--- src/rtl/sync_fifo_flags.sv ---
// Single-clock FIFO with occupancy count, almost-full/almost-empty thresholds, sticky
// overflow/underflow flags, synchronous flush and optional first-word-fall-through read.
module sync_fifo_flags #(
  parameter int unsigned DW       = 8,
  parameter int unsigned DEPTH    = 4,
  parameter int unsigned AF_LEVEL = 3,
  parameter int unsigned AE_LEVEL = 1,
  parameter int unsigned FWFT     = 0,
  localparam int unsigned CW      = $clog2(DEPTH + 1)
) (
  input  logic          clk,
  input  logic          rst_n,
  input  logic          flush,
  input  logic          clr_err,
  input  logic          wen,
  input  logic [DW-1:0] data_in,
  input  logic          ren,
  output logic [DW-1:0] data_out,
  output logic          empty,
  output logic          full,
  output logic          almost_empty,
  output logic          almost_full,
  output logic [CW-1:0] count,
  output logic          overflow,
  output logic          underflow
);

  localparam int unsigned PW = (DEPTH > 1) ? $clog2(DEPTH) : 1;
  localparam logic [PW-1:0] PtrLast = PW'(DEPTH - 1);
  localparam logic [CW-1:0] DepthC  = CW'(DEPTH);
  localparam logic [CW-1:0] AfC     = CW'(AF_LEVEL);
  localparam logic [CW-1:0] AeC     = CW'(AE_LEVEL);

  logic [DW-1:0] mem [DEPTH];

  logic [PW-1:0] wr_ptr_q, wr_ptr_d;
  logic [PW-1:0] rd_ptr_q, rd_ptr_d;
  logic [CW-1:0] count_q, count_d;
  logic          overflow_q, overflow_d;
  logic          underflow_q, underflow_d;
  logic          wr_acc, rd_acc;
  logic          wr_rej, rd_rej;

  // Flags come straight from the count register so they are valid in the same cycle.
  assign empty        = (count_q == '0);
  assign full         = (count_q == DepthC);
  assign almost_empty = (count_q <= AeC);
  assign almost_full  = (count_q >= AfC);
  assign count        = count_q;
  assign overflow     = overflow_q;
  assign underflow    = underflow_q;

  // Flush suppresses both accepts and error detection for its cycle.
  assign wr_acc = ~flush & wen & (~full | ren);
  assign rd_acc = ~flush & ren & ~empty;
  assign wr_rej = ~flush & wen & full & ~ren;
  assign rd_rej = ~flush & ren & empty;

  always_comb begin
    wr_ptr_d = wr_ptr_q;
    rd_ptr_d = rd_ptr_q;
    count_d  = count_q;
    if (flush) begin
      wr_ptr_d = '0;
      rd_ptr_d = '0;
      count_d  = '0;
    end else begin
      if (wr_acc) begin
        wr_ptr_d = (wr_ptr_q == PtrLast) ? '0 : wr_ptr_q + PW'(1);
      end
      if (rd_acc) begin
        rd_ptr_d = (rd_ptr_q == PtrLast) ? '0 : rd_ptr_q + PW'(1);
      end
      if (wr_acc && !rd_acc) begin
        count_d = count_q + CW'(1);
      end else if (!wr_acc && rd_acc) begin
        count_d = count_q - CW'(1);
      end
    end
  end

  // A new error in the same cycle as clr_err leaves the flag set.
  always_comb begin
    overflow_d  = overflow_q;
    underflow_d = underflow_q;
    if (clr_err) begin
      overflow_d  = 1'b0;
      underflow_d = 1'b0;
    end
    if (wr_rej) begin
      overflow_d = 1'b1;
    end
    if (rd_rej) begin
      underflow_d = 1'b1;
    end
  end

  always_ff @(posedge clk) begin
    if (!rst_n) begin
      wr_ptr_q    <= '0;
      rd_ptr_q    <= '0;
      count_q     <= '0;
      overflow_q  <= 1'b0;
      underflow_q <= 1'b0;
    end else begin
      wr_ptr_q    <= wr_ptr_d;
      rd_ptr_q    <= rd_ptr_d;
      count_q     <= count_d;
      overflow_q  <= overflow_d;
      underflow_q <= underflow_d;
    end
  end

  // Storage is deliberately left out of reset.
  always_ff @(posedge clk) begin
    if (rst_n && wr_acc) begin
      mem[wr_ptr_q] <= data_in;
    end
  end

  if (FWFT != 0) begin : g_fwft
    assign data_out = empty ? '0 : mem[rd_ptr_q];
  end else begin : g_reg
    logic [DW-1:0] data_q;

    always_ff @(posedge clk) begin
      if (!rst_n) begin
        data_q <= '0;
      end else if (rd_acc) begin
        data_q <= mem[rd_ptr_q];
      end
    end

    assign data_out = data_q;
  end

endmodule

--- config.mk ---
export PLATFORM = ihp-sg13g2
export DESIGN_NAME = sync_fifo_flags
export DESIGN_NICKNAME = d
export VERILOG_FILES = /design/src/rtl/sync_fifo_flags.sv
export SDC_FILE = /design/constraint.sdc
export NUM_CORES = 1
export LEC_CHECK = 0
export ABC_CLOCK_PERIOD_IN_PS = 1500
export BUFFER_PORTS_ARGS = -buffer_cell sg13g2_buf_4
export CAP_MARGIN = 20
export CORE_MARGIN = 24
export CORE_UTILIZATION = 57
export CTS_BUF_LIST = sg13g2_buf_16
export DETAILED_ROUTE_END_ITERATION = 16
export HOLD_SLACK_MARGIN = 0.12
export PLACE_DENSITY_LB_ADDON = 0.12
export SLEW_MARGIN = 0
export SYNTH_ARGS = -nofsm -noshare
export SYNTH_HDL_FRONTEND = slang
export SYNTH_SLANG_ARGS = --single-unit
--- constraint.sdc ---
create_clock -name clk -period 1.5 [get_ports clk]
set_clock_uncertainty 0.1 [all_clocks]
set_input_delay 0.3 -clock clk [delete_from_list [all_inputs] [get_ports clk]]
set_output_delay 0.3 -clock clk [all_outputs]
set_load 0.01 [all_outputs]
==> Yosys cells after proc, flatten, opt, wreduce, memory -nomap -nowiden <==
Memories as Yosys holds them, arrays and structs flattened. A register that Yosys moved wholly into a read port is not among the register bits.
Index checks and enable logic that the tools add are counted.
{ "totals": {"ff_bits": 9, "ram_bits": 32, "out_inout_bits": 17, "mem_count": 1} }
{ "memory_table": {"columns": ["name", "depth", "width", "rd", "rd_clocked_by_memory_dff", "write_ports", "line_no", "rtl"], "rows": [
  ["mem", 4, 8, 1, 1, 1, "34", "logic [DW-1:0] mem [DEPTH];"]
]} }
{ "classes": {"addsub": 4, "n_lt_le_gt_ge": 2, "n_eq_ne": 3, "mux": 9, "bitwise": 13, "n_reduce_logical": 11} }
{ "ops": {"columns": ["operator", "n"], "rows": [
  ["1-bit AND", 7],
  ["3-bit 2-to-1 mux", 2],
  ["2-bit nonzero test", 3],
  ["1-bit 2-to-1 mux", 5],
  ["1-bit inverter", 5],
  ["2-bit by 1-bit adder with 2-bit output (second input constant)", 2],
  ["2-bit equality test (second input constant)", 2],
  ["2-bit 2-to-1 mux", 2],
  ["3-bit by 1-bit adder with 3-bit output (second input constant)", 1],
  ["3-bit equality test (second input constant)", 1],
  ["3-bit by 2-bit greater-or-equal comparator with 1-bit output (second input constant)", 1],
  ["3-bit by 1-bit less-or-equal comparator with 1-bit output (second input constant)", 1],
  ["1-bit logical AND", 3],
  ["1-bit logical NOT", 3],
  ["3-bit logical NOT", 1],
  ["3-bit by 1-bit subtractor with 3-bit output (second input constant)", 1],
  ["2-bit OR reduction", 1],
  ["1-bit OR", 1]
]} }

==> Logic depth before layout (Yosys ltp) <==
Gate-level depths: netlist (run 1).
{ "depth": {"ltp_word": 8, "depth_mapped": 6, "mapped_depth_nobuf": 4} }

==> Worst setup path after synthesis (run 1) <==
Ideal clock, no wire load.
{ "synth_path": {"kind": "input-to-reg", "startpoint": "input flush", "endpoint": "memory mem[0][0]", "setup_ns": 0.122, "t_arrival_ns": 1.043, "required_ns": 1.278, "setup_slack_ns": 0.235, "cell_stages": 4, "path_buffers": 0, "cell_sequence": "nand2b_1 > a21o_1 > nor4_2 > mux2_1"} }
{ "synth_between": {"elab_chain_cells": 6} }
{ "synth_lines": {"columns": ["element", "line_no", "rtl"], "rows": [
  ["start, declared", "13", "input logic flush,"],
  ["1-bit inverter", "54", "assign wr_acc = ~flush & wen & (~full | ren);"],
  ["1-bit AND (2 in a row)", "54", null],
  ["1-bit logical AND", "116", "if (rst_n && wr_acc) begin"],
  ["1-bit 2-to-1 mux", "116", null],
  ["1-bit 2-to-1 mux (not written as such)", "117", "mem[wr_ptr_q] <= data_in;"],
  ["end, declared", "34", null]
]} }
Every way passes these cells.

==> Final worst setup path (run 1) <==
{ "layout_path": {"startpoint": "register count_q[1] (netlist: count[1])", "endpoint": "memory mem[3][3]"} }
{ "layout_between": {"elab_chain_cells": 7} }
{ "layout_lines": {"columns": ["element", "line_no", "rtl"], "rows": [
  ["start, declared", "38", "logic [CW-1:0] count_q, count_d;"],
  ["start signal, assigned", "108", "count_q <= count_d;"],
  ["3-bit equality test", "46", "assign full = (count_q == DepthC);"],
  ["1-bit inverter", "54", null],
  ["1-bit OR", "54", null],
  ["1-bit AND", "54", null],
  ["1-bit logical AND", "116", null],
  ["1-bit 2-to-1 mux", "116", null],
  ["1-bit 2-to-1 mux (not written as such)", "117", null]
]} }
Every way passes these cells.

==> summary.txt, run 1 <==
Floorplanning
  • Site Rows: 21
  • Height of the die: 133 µm
  • Starting density of the core: 61.7%
  • Full die area: 17800 µm²
  • Chip Width: 133 µm
  • # Taps: 0
  • IO Count: 31
  • Core area: 6740 µm²

Yosys
  • Sequential element share of the synthesized area: 57.7%
  • Ys Warns: 1
  • Syn Inst Count: 181
  • Top_reg_cell synth: dfrbpq_1
  • Mean post-synth cell area: 23.0 µm²
  • Count of state elements after synthesis: 49
  • Synthesized cell area: 4160 µm²
  • Cell variety after synth: 30

CTS
  • CTS tree: built
  • Hold buffer count at cts: 0
  • Latest clock arrival within the worst-skew pair: 160 ps
  • Post-CTS setup buffers: 0
  • Clock Root Buffer: buf_16
  • Post_cts resized: 0
  • Clk sinks: 49
  • Htree depth: 3
  • Clock slew at reported path FFs: 20 ps
  • Maximum clock insertion buffer count: 2
  • CTS Buf Count: 9

Detailed routing
  • Total Wirelength: 6720 µm
  • Wire per inst: 23.9 µm
  • Remaining antenna violation count: 0
  • Drt drc: 0
  • Initial DRC count: 70
  • DR vias/cell: 5.39
  • Via count: 1515
  • TritonRoute pass-1 iters: 4

STA
  • RSZ-0062 raised after global routing: no
  • Final Max Slew Viols: 0
  • Final hold violation count: 0
  • Max-fanout violation count: 0
  • Worst slew pin tran: 249 ps
  • Minimum clock period: 1320 ps
  • Fmax: 0.758 GHz
  • # setup viols final: 0
  • Fin crit share: 88.0%
  • Final sum of negative setup slack: 0 ps
  • Relative slew slack: 90.1%

Setup path
  • Worst endpoint required time: 1440 ps
  • Critical Path End Type: flop
  • Worst R2R Setup Slack: 180 ps
  • Worst Reg2Reg Path Length in Cells: 5
  • Setup crit start kind: flop
  • Crit path kind: flop to flop
  • Worst endpoint data arrival time: 1260 ps
  • Worst reg2reg startpoint: count[1]
  • Max FO, Critical Path: 6
  • R2r endpoint: mem[3][3]

Layout
  • Non-filler cells in the finished layout: 281
  • N_diodes: 0
  • Area added between synthesis and finish: 29.4%
  • Share of cells above drive strength 1: 16.0%
  • Nets: 290
  • Fillers: 262
  • Cell area after layout: 5380 µm²

Place
  • HPWL after DPL: 5170 µm
  • Placed cell count: 265
  • DP Area: 4930 µm²
  • Routability cong.: 0.525
  • Buffers on Ports: 30

Global route
  • Vias in the first global route: 1621
  • First-pass GRT wire length: 10700 µm
  • Largest net degree at the start of global routing: 9
  • Initial antenna violation count: 0
  • Total gr overflow: 0
  • Global-route usage over all layers: 5.49%

Min path
  • Hold Crit Endpoint: data_out[7]
  • Hold WC Path Type: flop to flop
  • Hold_sp: data_out[7]
  • Hold path depth: 2

Power and ir drop
  • Worst VDD drop: 5.98 mV
  • Power Total: 3.40 mW
  • Pwr/cell area: 631 nW/µm²
  • Pleak: 128 nW

Outcome
  • Status: complete, no violations

Run
  • Max-cap violation count: 0
## worst max-delay path: stages, from the launching register on
cell and delay (ps):
dfrbpq_1 230, nor2_2 80, a21oi_1 220, nand4_1 240, buf_1 180, mux2_1 160
## worst max path at each step
stage	slack, ps	from	endpoint
global placement	100	flush	mem[0][3]
global route	70	count[1]	mem[3][3]
CTS	190	count[1]	mem[3][3]
floorplan	240	flush	mem[0][0]
detailed placement	80	flush	mem[0][1]
finish	180	count[1]	mem[3][3]
## registers in the layout, summed over array words and instances (netlist names)
| signal | cells |
|---|---|
| data_out | 8 |
| underflow | 1 |
| rd_ptr_q | 2 |
| count | 3 |
| mem | 32 |
| overflow | 1 |
| wr_ptr_q | 2 |
## power by group
part	internal, mW	total [mW]	switching [mW]
clock	0.885	1.27	0.383
sequential	1.90	1.93	0.0348
combinational	0.117	0.196	0.0782
## metrics by stage
stage               worst slack, ps  hold WS (ps)  utilization, %
floorplan                       235           192               -
global placement                101           182            73.2
detailed placement             83.3           184            73.2
CTS                             195           190            79.8
global route                   71.0           214            79.8
finish                          180           187            79.8
## synthesized netlist by cell type, types with 3 or more instances
master	instances	area, µm²
a21oi_1	4	36.3
buf_4	3	43.5
dfrbpq_1	49	2400
inv_1	15	81.6
mux2_1	32	581
mux4_1	8	305
nand2b_1	6	54.4
nand3_1	9	81.6
nand4_1	4	43.5
nor2_1	8	58.1
nor2b_1	4	36.3
o21ai_1	11	99.8
xnor2_1	4	58.1
## cell type report
cell class	instances	area, µm²	area share (%)
Clock buffer	9	408	7.59
Inverter	15	81.6	1.52
Sequential cell	49	2400	44.6
Timing Repair Buffer	45	550	10.2
Multi-Input combinational cell	107	1550	28.7
Clock inverter	7	38.1	0.708
Tie cell	49	356	6.61
## placed cells by master (no fill, tap or decap)
| master | synthesis | final |
|---|---|---|
| nor4_1 | 1 | 1 |
| or3_1 | 1 | 1 |
| and2_1 | 1 | 1 |
| and4_1 | 1 | 1 |
| nand2_1 | 2 | 2 |
| nand2_2 | 1 | 1 |
| inv_1 | 15 | 22 |
| a21oi_1 | 4 | 4 |
| xnor2_1 | 4 | 4 |
| nand3_1 | 9 | 9 |
| nand4_1 | 4 | 4 |
| a22oi_1 | 1 | 1 |
| a21o_1 | 2 | 2 |
| nor4_2 | 1 | 1 |
| nand2b_1 | 6 | 6 |
| a221oi_1 | 1 | 1 |
| buf_2 | 2 | 3 |
| or2_1 | 2 | 2 |
| nor2b_1 | 4 | 4 |
| buf_16 | 0 | 9 |
| o21ai_1 | 11 | 11 |
| mux4_1 | 8 | 8 |
| mux2_1 | 32 | 32 |
| buf_1 | 2 | 12 |
| tiehi | 1 | 49 |
| nor2_2 | 1 | 1 |
| dfrbpq_1 | 49 | 49 |
| nor2_1 | 8 | 8 |
| buf_4 | 3 | 30 |
| nor3_1 | 2 | 2 |
## cells by family after synthesis
kind of cell	synth area share (%)
AO/OA/AOI/OAI	4.49
XOR/XNOR	1.40
buffers and inverters	4.93
flip-flops	57.7
multiplexers	21.3
other	0.175
AND/OR/NAND/NOR	9.99
## routing by layer
layer | share of wire (%) | up-vias | wire length (µm) | GRT usage (%)
Metal5 | 0 | - | 0 | 0
Metal4 | 3.6 | 0 | 243 | 0
Metal3 | 45 | 29 | 3020 | 8.72
Metal2 | 51 | 655 | 3460 | 13.8
Metal1 | - | 831 | - | -
Note: power is estimated with default switching activity, not from simulation.
==> run 2: changes to the inputs <==
Settings changed: ABC_CLOCK_PERIOD_IN_PS 1500 to 1350.
Clock period 1.5 ns to 1.35 ns, I/O delays scaled along.
==> run 2 against run 1 <==
Sequential power rose by 11%. Cell count is 0.36% higher. Power rose by 12%. Utilization increased by 0.54 points. Hold slack improved by 2.7 ps. Global-route usage grew 0.079 points. First-iteration DRC count fell by 8.6%. Sequential share of layout area is 0.30 points lower.
==> summary.txt, run 2 (synthesis results as in run 1) <==
Outcome
  • Status: complete, no violations

Setup path
  • Worst endpoint required time: 980 ps (-460 ps)
  • Setup crit start kind: flop
  • Worst R2R Setup Slack: 140 ps (-40 ps)
  • Crit path kind: flop to primary output
  • Critical Path End Type: primary output
  • Worst endpoint data arrival time: 900 ps (-360 ps)
  • Max FO, Critical Path: 6 (unchanged)

Detailed routing
  • DR vias/cell: 5.40 (+0.11%)
  • TritonRoute pass-1 iters: 4 (unchanged)
  • Via count: 1522 (+0.46%)
  • Total Wirelength: 6890 µm (+2.5%)
  • Drt drc: 0 (unchanged)
  • Remaining antenna violation count: 0 (unchanged)
  • Wire per inst: 24.4 µm (+2.2%)
  • Initial DRC count: 64 (-8.6%)

Global route
  • Global-route usage over all layers: 5.57% (+0.079 points)
  • First-pass GRT wire length: 10900 µm (+2.4%)
  • Total gr overflow: 0 (unchanged)
  • Vias in the first global route: 1643 (+1.4%)
  • Initial antenna violation count: 0 (unchanged)
  • Largest net degree at the start of global routing: 9 (unchanged)

CTS
  • Latest clock arrival within the worst-skew pair: 160 ps (about the same)
  • Hold buffer count at cts: 0 (unchanged)
  • CTS Buf Count: 9 (unchanged)
  • Htree depth: 3 (unchanged)
  • CTS tree: built
  • Maximum clock insertion buffer count: 2 (unchanged)
  • Clock Root Buffer: buf_16
  • Clock slew at reported path FFs: 20 ps (about the same)
  • Clk sinks: 49 (unchanged)

Power and ir drop
  • Worst VDD drop: 4.21 mV (-30%)
  • Pwr/cell area: 700 nW/µm² (+11%)
  • Combinational Power Share: 5.8% (about the same)
  • Psw: 0.565 mW (+14%)
  • Clock Power Share: 37.4% (about the same)
  • Internal Power: 3.22 mW (+11%)
  • Pleak: 127 nW (-0.70%)
  • Flop pwr share: 56.8% (about the same)
  • Switch share: 14.9% (+0.30 points)

STA
  • RSZ-0062 raised after global routing: no
  • Fin crit share: 93.8%
  • Final sum of negative setup slack: 0 ps (unchanged)
  • # setup viols final: 0 (unchanged)
  • Max-fanout violation count: 0 (unchanged)
  • Setup WS post-layout: 84.1 ps (-96.0 ps)
  • Final Max Slew Viols: 0 (unchanged)
  • Relative slew slack: 89.6% (-0.52 points)
  • Minimum clock period: 1270 ps
  • Final hold violation count: 0 (unchanged)
  • Fmax: 0.790 GHz
  • Worst slew pin tran: 262 ps (+13.1 ps)

Floorplanning
  • # Taps: 0 (unchanged)
  • Height of the die: 133 µm (unchanged)
  • Core area: 6740 µm² (unchanged)
  • IO Count: 31 (unchanged)
  • Full die area: 17800 µm² (unchanged)
  • Site Rows: 21 (unchanged)
  • Starting density of the core: 61.7% (unchanged)
  • Chip Width: 133 µm (unchanged)

Layout
  • Largest register by flop count: mem
  • Max FFs per register: 32 (unchanged)
  • Share of cells above drive strength 1: 17.0% (+1.0 points)
  • N_diodes: 0 (unchanged)
  • Area added between synthesis and finish: 30.2%
  • Non-filler cells in the finished layout: 282 (+0.36%)
  • Most frequent cells in the layout: dfrbpq_1 (49), tiehi (49), mux2_1 (32)
  • Nets: 291 (+0.34%)

Run
  • Max-cap violation count: 0 (unchanged)

Place
  • HPWL after DPL: 5060 µm (-2.3%)
  • Buffers on Ports: 30 (unchanged)
  • Place WS: -19.6 ps (-103 ps)
  • Routability cong.: 0.521 (-0.89%)
  • Placed cell count: 266 (+0.38%)

Min path
  • Hold WC Path Type: flop to flop
[run 2: cell types whose count changed in the layout (fill, tap and decap cells not counted)]
cell / before / now
buf_1: 12 / 11
a21oi_2: 0 / 1
a21oi_1: 4 / 3
buf_8: 0 / 1
buf_4: 30 / 31
[run 2: area by class of cell]
type,instances,area [µm²]
inverters,15,81.6
clock buffers,9,408
multi-input cells,107,1550
flip-flops and latches,49,2400
tie cells,49,356
clock inverters,7,38.1
repair buffers,46,581
fillers,249,1330
[run 2: repair_timing]
item,4_1_cts,5_1_grt
endpoints found under the setup margin,0,14
hold endpoints to repair,0,0
setup buffers,0,0
resized for setup,0,1
[run 2: power by group through the flow]
stage	Combinational [mW]	Sequential, mW	Clock, mW
global placement	0.209	2.16	0
CTS	0.219	2.15	1.43
finish	0.220	2.15	1.42
floorplan	0.155	2.15	0
global route	0.242	2.16	1.49
detailed placement	0.215	2.16	0
[run 2: final timing paths]
path	startpoint	end	cells after the start
max	count[0]	empty	3
min	data_out[5]	data_out[5]	2
max reg2reg	count[0]	mem[0][5]	5
min reg2reg	data_out[5]	data_out[5]	2
[run 2: worst max-delay path, stage by stage (launching register included)]
cell and delay [ps]:
dfrbpq_1 220, nor3_1 260, buf_1 160, buf_4 110
[run 2: metrics by stage]
step                area [µm²]  utilization, %  hold slack [ps]  power, mW
floorplan                 4510               -              192       2.30
global placement          4960            73.6              181       2.37
detailed placement        4960            73.6              186       2.38
CTS                       5410            80.2              186       3.80
global route              5420            80.3              199       3.89
finish                    5420            80.3              189       3.79
[run 2: per-layer routing]
| metal | wire, µm | track usage, % | vias to the layer above |
|---|---|---|---|
| Metal5 | 0 | 0 | - |
| Metal4 | 170 | 0.208 | 0 |
| Metal3 | 3070 | 8.76 | 26 |
| Metal2 | 3640 | 13.9 | 658 |
| Metal1 | - | - | 838 |
==> run 3: changes to the inputs <==
Settings changed: ABC_AREA set to 1, RECOVER_POWER set to 100.
==> run 3 against run 2 <==
Critical path depth grew 5. Clock power is essentially flat. Fmax grew 2.9%. Die area grew 2.1%. Clock-buffer cell count is the same. First-iteration DRC count grew 75%. Wire length grew 6.7%. Design area shrank 0.37%. Sequential cell count is the same. Area after synthesis grew 3.2%. Register-to-register slack lost 20 ps. Utilization shrank 5.2 points. Critical path type is now flop to flop. Critical endpoint is now count[0]. Highest routed layer unchanged.
==> summary.txt, run 3 <==
Layout
  • Fillers: 335 (+35%)
  • Post-route core utilization: 75.1% (-5.2 points)
  • Share of cells above drive strength 1: 9.14% (-7.9 points)
  • Most frequent cells in the layout: tiehi (49), dfrbpq_1 (48), nand2_1 (46)
  • Max FFs per register: 32 (unchanged)
  • Area added between synthesis and finish: 25.7%
  • N_diodes: 0 (unchanged)
  • Largest register by flop count: mem
  • Commonest non-fill, non-tap cell in the layout: tiehi
  • Nets: 370 (+27%)

Power and ir drop
  • Combinational Power Share: 5.5% (-0.3 points)
  • Worst VDD drop: 3.83 mV (-8.9%)
  • Psw: 0.575 mW (+1.8%)
  • Clock Power Share: 37.6% (+0.2 points)
  • Flop pwr share: 56.9% (about the same)
  • Switch share: 15.3% (+0.43 points)
  • Pwr/cell area: 695 nW/µm² (-0.66%)
  • Pleak: 142 nW (+12%)
  • Internal Power: 3.17 mW (-1.5%)

CTS
  • Htree depth: 3 (unchanged)
  • Maximum clock insertion buffer count: 2 (unchanged)
  • Clock slew at reported path FFs: 20 ps (about the same)
  • Clock Root Buffer: buf_16
  • Latest clock arrival within the worst-skew pair: 160 ps (about the same)
  • CTS tree: built
  • Clk sinks: 49 (unchanged)
  • Hold buffer count at cts: 0 (unchanged)
  • CTS Buf Count: 9 (unchanged)

Detailed routing
  • Total Wirelength: 7350 µm (+6.7%)
  • Initial DRC count: 112 (+75%)
  • Wire per inst: 20.4 µm (-17%)
  • Drt drc: 0 (unchanged)
  • DR vias/cell: 5.36 (-0.69%)
  • TritonRoute pass-1 iters: 4 (unchanged)
  • Remaining antenna violation count: 0 (unchanged)
  • Via count: 1935 (+27%)

Setup path
  • Worst endpoint required time: 1290 ps (+310 ps)
  • Max FO, Critical Path: 4 (-2)
  • Setup crit start kind: flop
  • Crit path kind: flop to flop
  • Worst endpoint data arrival time: 1170 ps (+270 ps)
  • Worst Reg2Reg Path Length in Cells: 8 (+3)
  • Critical Path End Type: flop

STA
  • Fmax: 0.813 GHz (+2.9%)
  • Final Max Slew Viols: 0 (unchanged)
  • Minimum clock period: 1230 ps (-35.3 ps)
  • RSZ-0062 raised after global routing: no
  • Max-fanout violation count: 0 (unchanged)
  • Fin crit share: 91.2% (-2.6 points)
  • Relative slew slack: 93.1% (+3.6 points)
  • Final hold violation count: 0 (unchanged)
  • Worst slew pin tran: 172 ps (-89.3 ps)
  • # setup viols final: 0 (unchanged)
  • Final sum of negative setup slack: 0 ps (unchanged)

Yosys
  • Ys Warns: 1 (unchanged)
  • Cell variety after synth: 22 (-27%)
  • Area leader, netlist: dfrbpq_1
  • Synth top cells by count: dfrbpq_1 (49), nand2_1 (46), o21ai_1 (43)
  • Top_reg_cell synth: dfrbpq_1
  • Count of state elements after synthesis: 49 (unchanged)
  • Syn Inst Count: 259 (+43%)
  • Sequential element share of the synthesized area: 55.9% (-1.8 points)
  • Mean post-synth cell area: 16.6 µm² (-28%)
  • Dominant cells by area after synthesis: dfrbpq_1 (56%), o21ai_1 (9.1%), nand2_1 (7.8%)
  • Most numerous cell in the Yosys netlist: dfrbpq_1
  • Top-area cell type share of the netlist area: 55.9% (-1.8 points)
  • Synthesized cell area: 4290 µm² (+3.2%)

Global route
  • Initial antenna violation count: 0 (unchanged)
  • Vias in the first global route: 1976 (+20%)
  • Total gr overflow: 0 (unchanged)
  • Largest net degree at the start of global routing: 9 (unchanged)
  • Global-route usage over all layers: 5.81% (+0.24 points)
  • First-pass GRT wire length: 11700 µm (+7.3%)

Place
  • Routability cong.: 0.535 (+2.7%)
  • Buffers on Ports: 30 (unchanged)
  • HPWL after DPL: 5700 µm (+13%)

Floorplanning
  • Chip Width: 135 µm (+1.0%)
  • Starting density of the core: 59.7% (-1.9 points)
  • Full die area: 18200 µm² (+2.1%)
  • Height of the die: 135 µm (+1.0%)
  • Core area: 7190 µm² (+6.5%)
  • IO Count: 31 (unchanged)
  • # Taps: 0 (unchanged)
  • Site Rows: 22 (+4.8%)

Run
  • Max-cap violation count: 0 (unchanged)

Outcome
  • Status: complete, no violations

Min path
  • Hold WC Path Type: flop to flop
  • Hold path depth: 2 (unchanged)
[run 3: cell count changes after synthesis, moves of 4 or more]
cell      delta
a22oi_1      +7
nand2_1     +44
mux4_1       -8
xnor2_1      -4
o21ai_1     +32
a21oi_1     +18
inv_1       +17
nand2b_1     +4
mux2_1      -24
[run 3: kinds of logic (layout without fill, tap and decap cells)]
family	Yosys count	count (layout)	synth area share [%]
xor+xnor	1	1	0.338
compound gates	73	73	15.8
other cells	1	49	0.169
mux	8	8	3.38
simple gates	81	81	15.2
buf+inv	46	100	9.26
flops	49	49	55.9
[run 3: repair_timing]
item | CTS | global route
setup endpoints to repair | 0 | 7
resized for setup | 0 | 3
setup buffers | 0 | 1
[run 3: cell type report]
class	count	area, µm²	area share, %
sequential	49	2400	44.5
multi-input combinational	163	1490	27.6
timing repair buffer	52	530	9.82
clock buffer	9	408	7.57
tie	49	356	6.59
inverter	32	174	3.23
clock inverter	7	38.1	0.706
[run 3: final timing paths]
| path | startpoint | end | slack, ps |
|---|---|---|---|
| min reg2reg | mem[3][5] | mem[3][5] | 190 |
| max reg2reg | count[0] | count[0] | 120 |
| max | count[0] | count[0] | 120 |
| min | mem[3][5] | mem[3][5] | 190 |
[run 3: stage by stage]
stage	area, µm²	power [mW]	hold slack [ps]	worst slack (ps)	cells
after floorplan	4640	2.28	164	229	307
after global placement	5010	2.35	176	72.3	344
after detailed placement	5010	2.36	182	24.4	344
after CTS	5460	3.78	190	96.3	360
after global routing	5400	3.87	202	9.02	361
final	5400	3.75	189	119	361
[run 3: critical path, cell delays in order, from the launching register on]
cell and delay, ps:
dfrbpq_1 200, nor2_2 110, nand3_1 130, nand2_2 90
buf_1 130, nor2_1 60, nor2_1 110, xor2_1 140
nor2_1 50
[run 3: power by group through the flow]
stage	clock (mW)	sequential [mW]	combinational [mW]
floorplan	0	2.14	0.140
global placement	0	2.15	0.204
detailed placement	0	2.15	0.210
CTS	1.44	2.13	0.213
global route	1.49	2.14	0.237
finish	1.41	2.13	0.207
[run 3: layer usage]
| layer | GRT usage [%] | wire, µm |
|---|---|---|
| Metal4 | 0 | 156 |
| Metal2 | 14.3 | 3840 |
| Metal5 | 0 | 0 |
| Metal3 | 9.45 | 3350 |
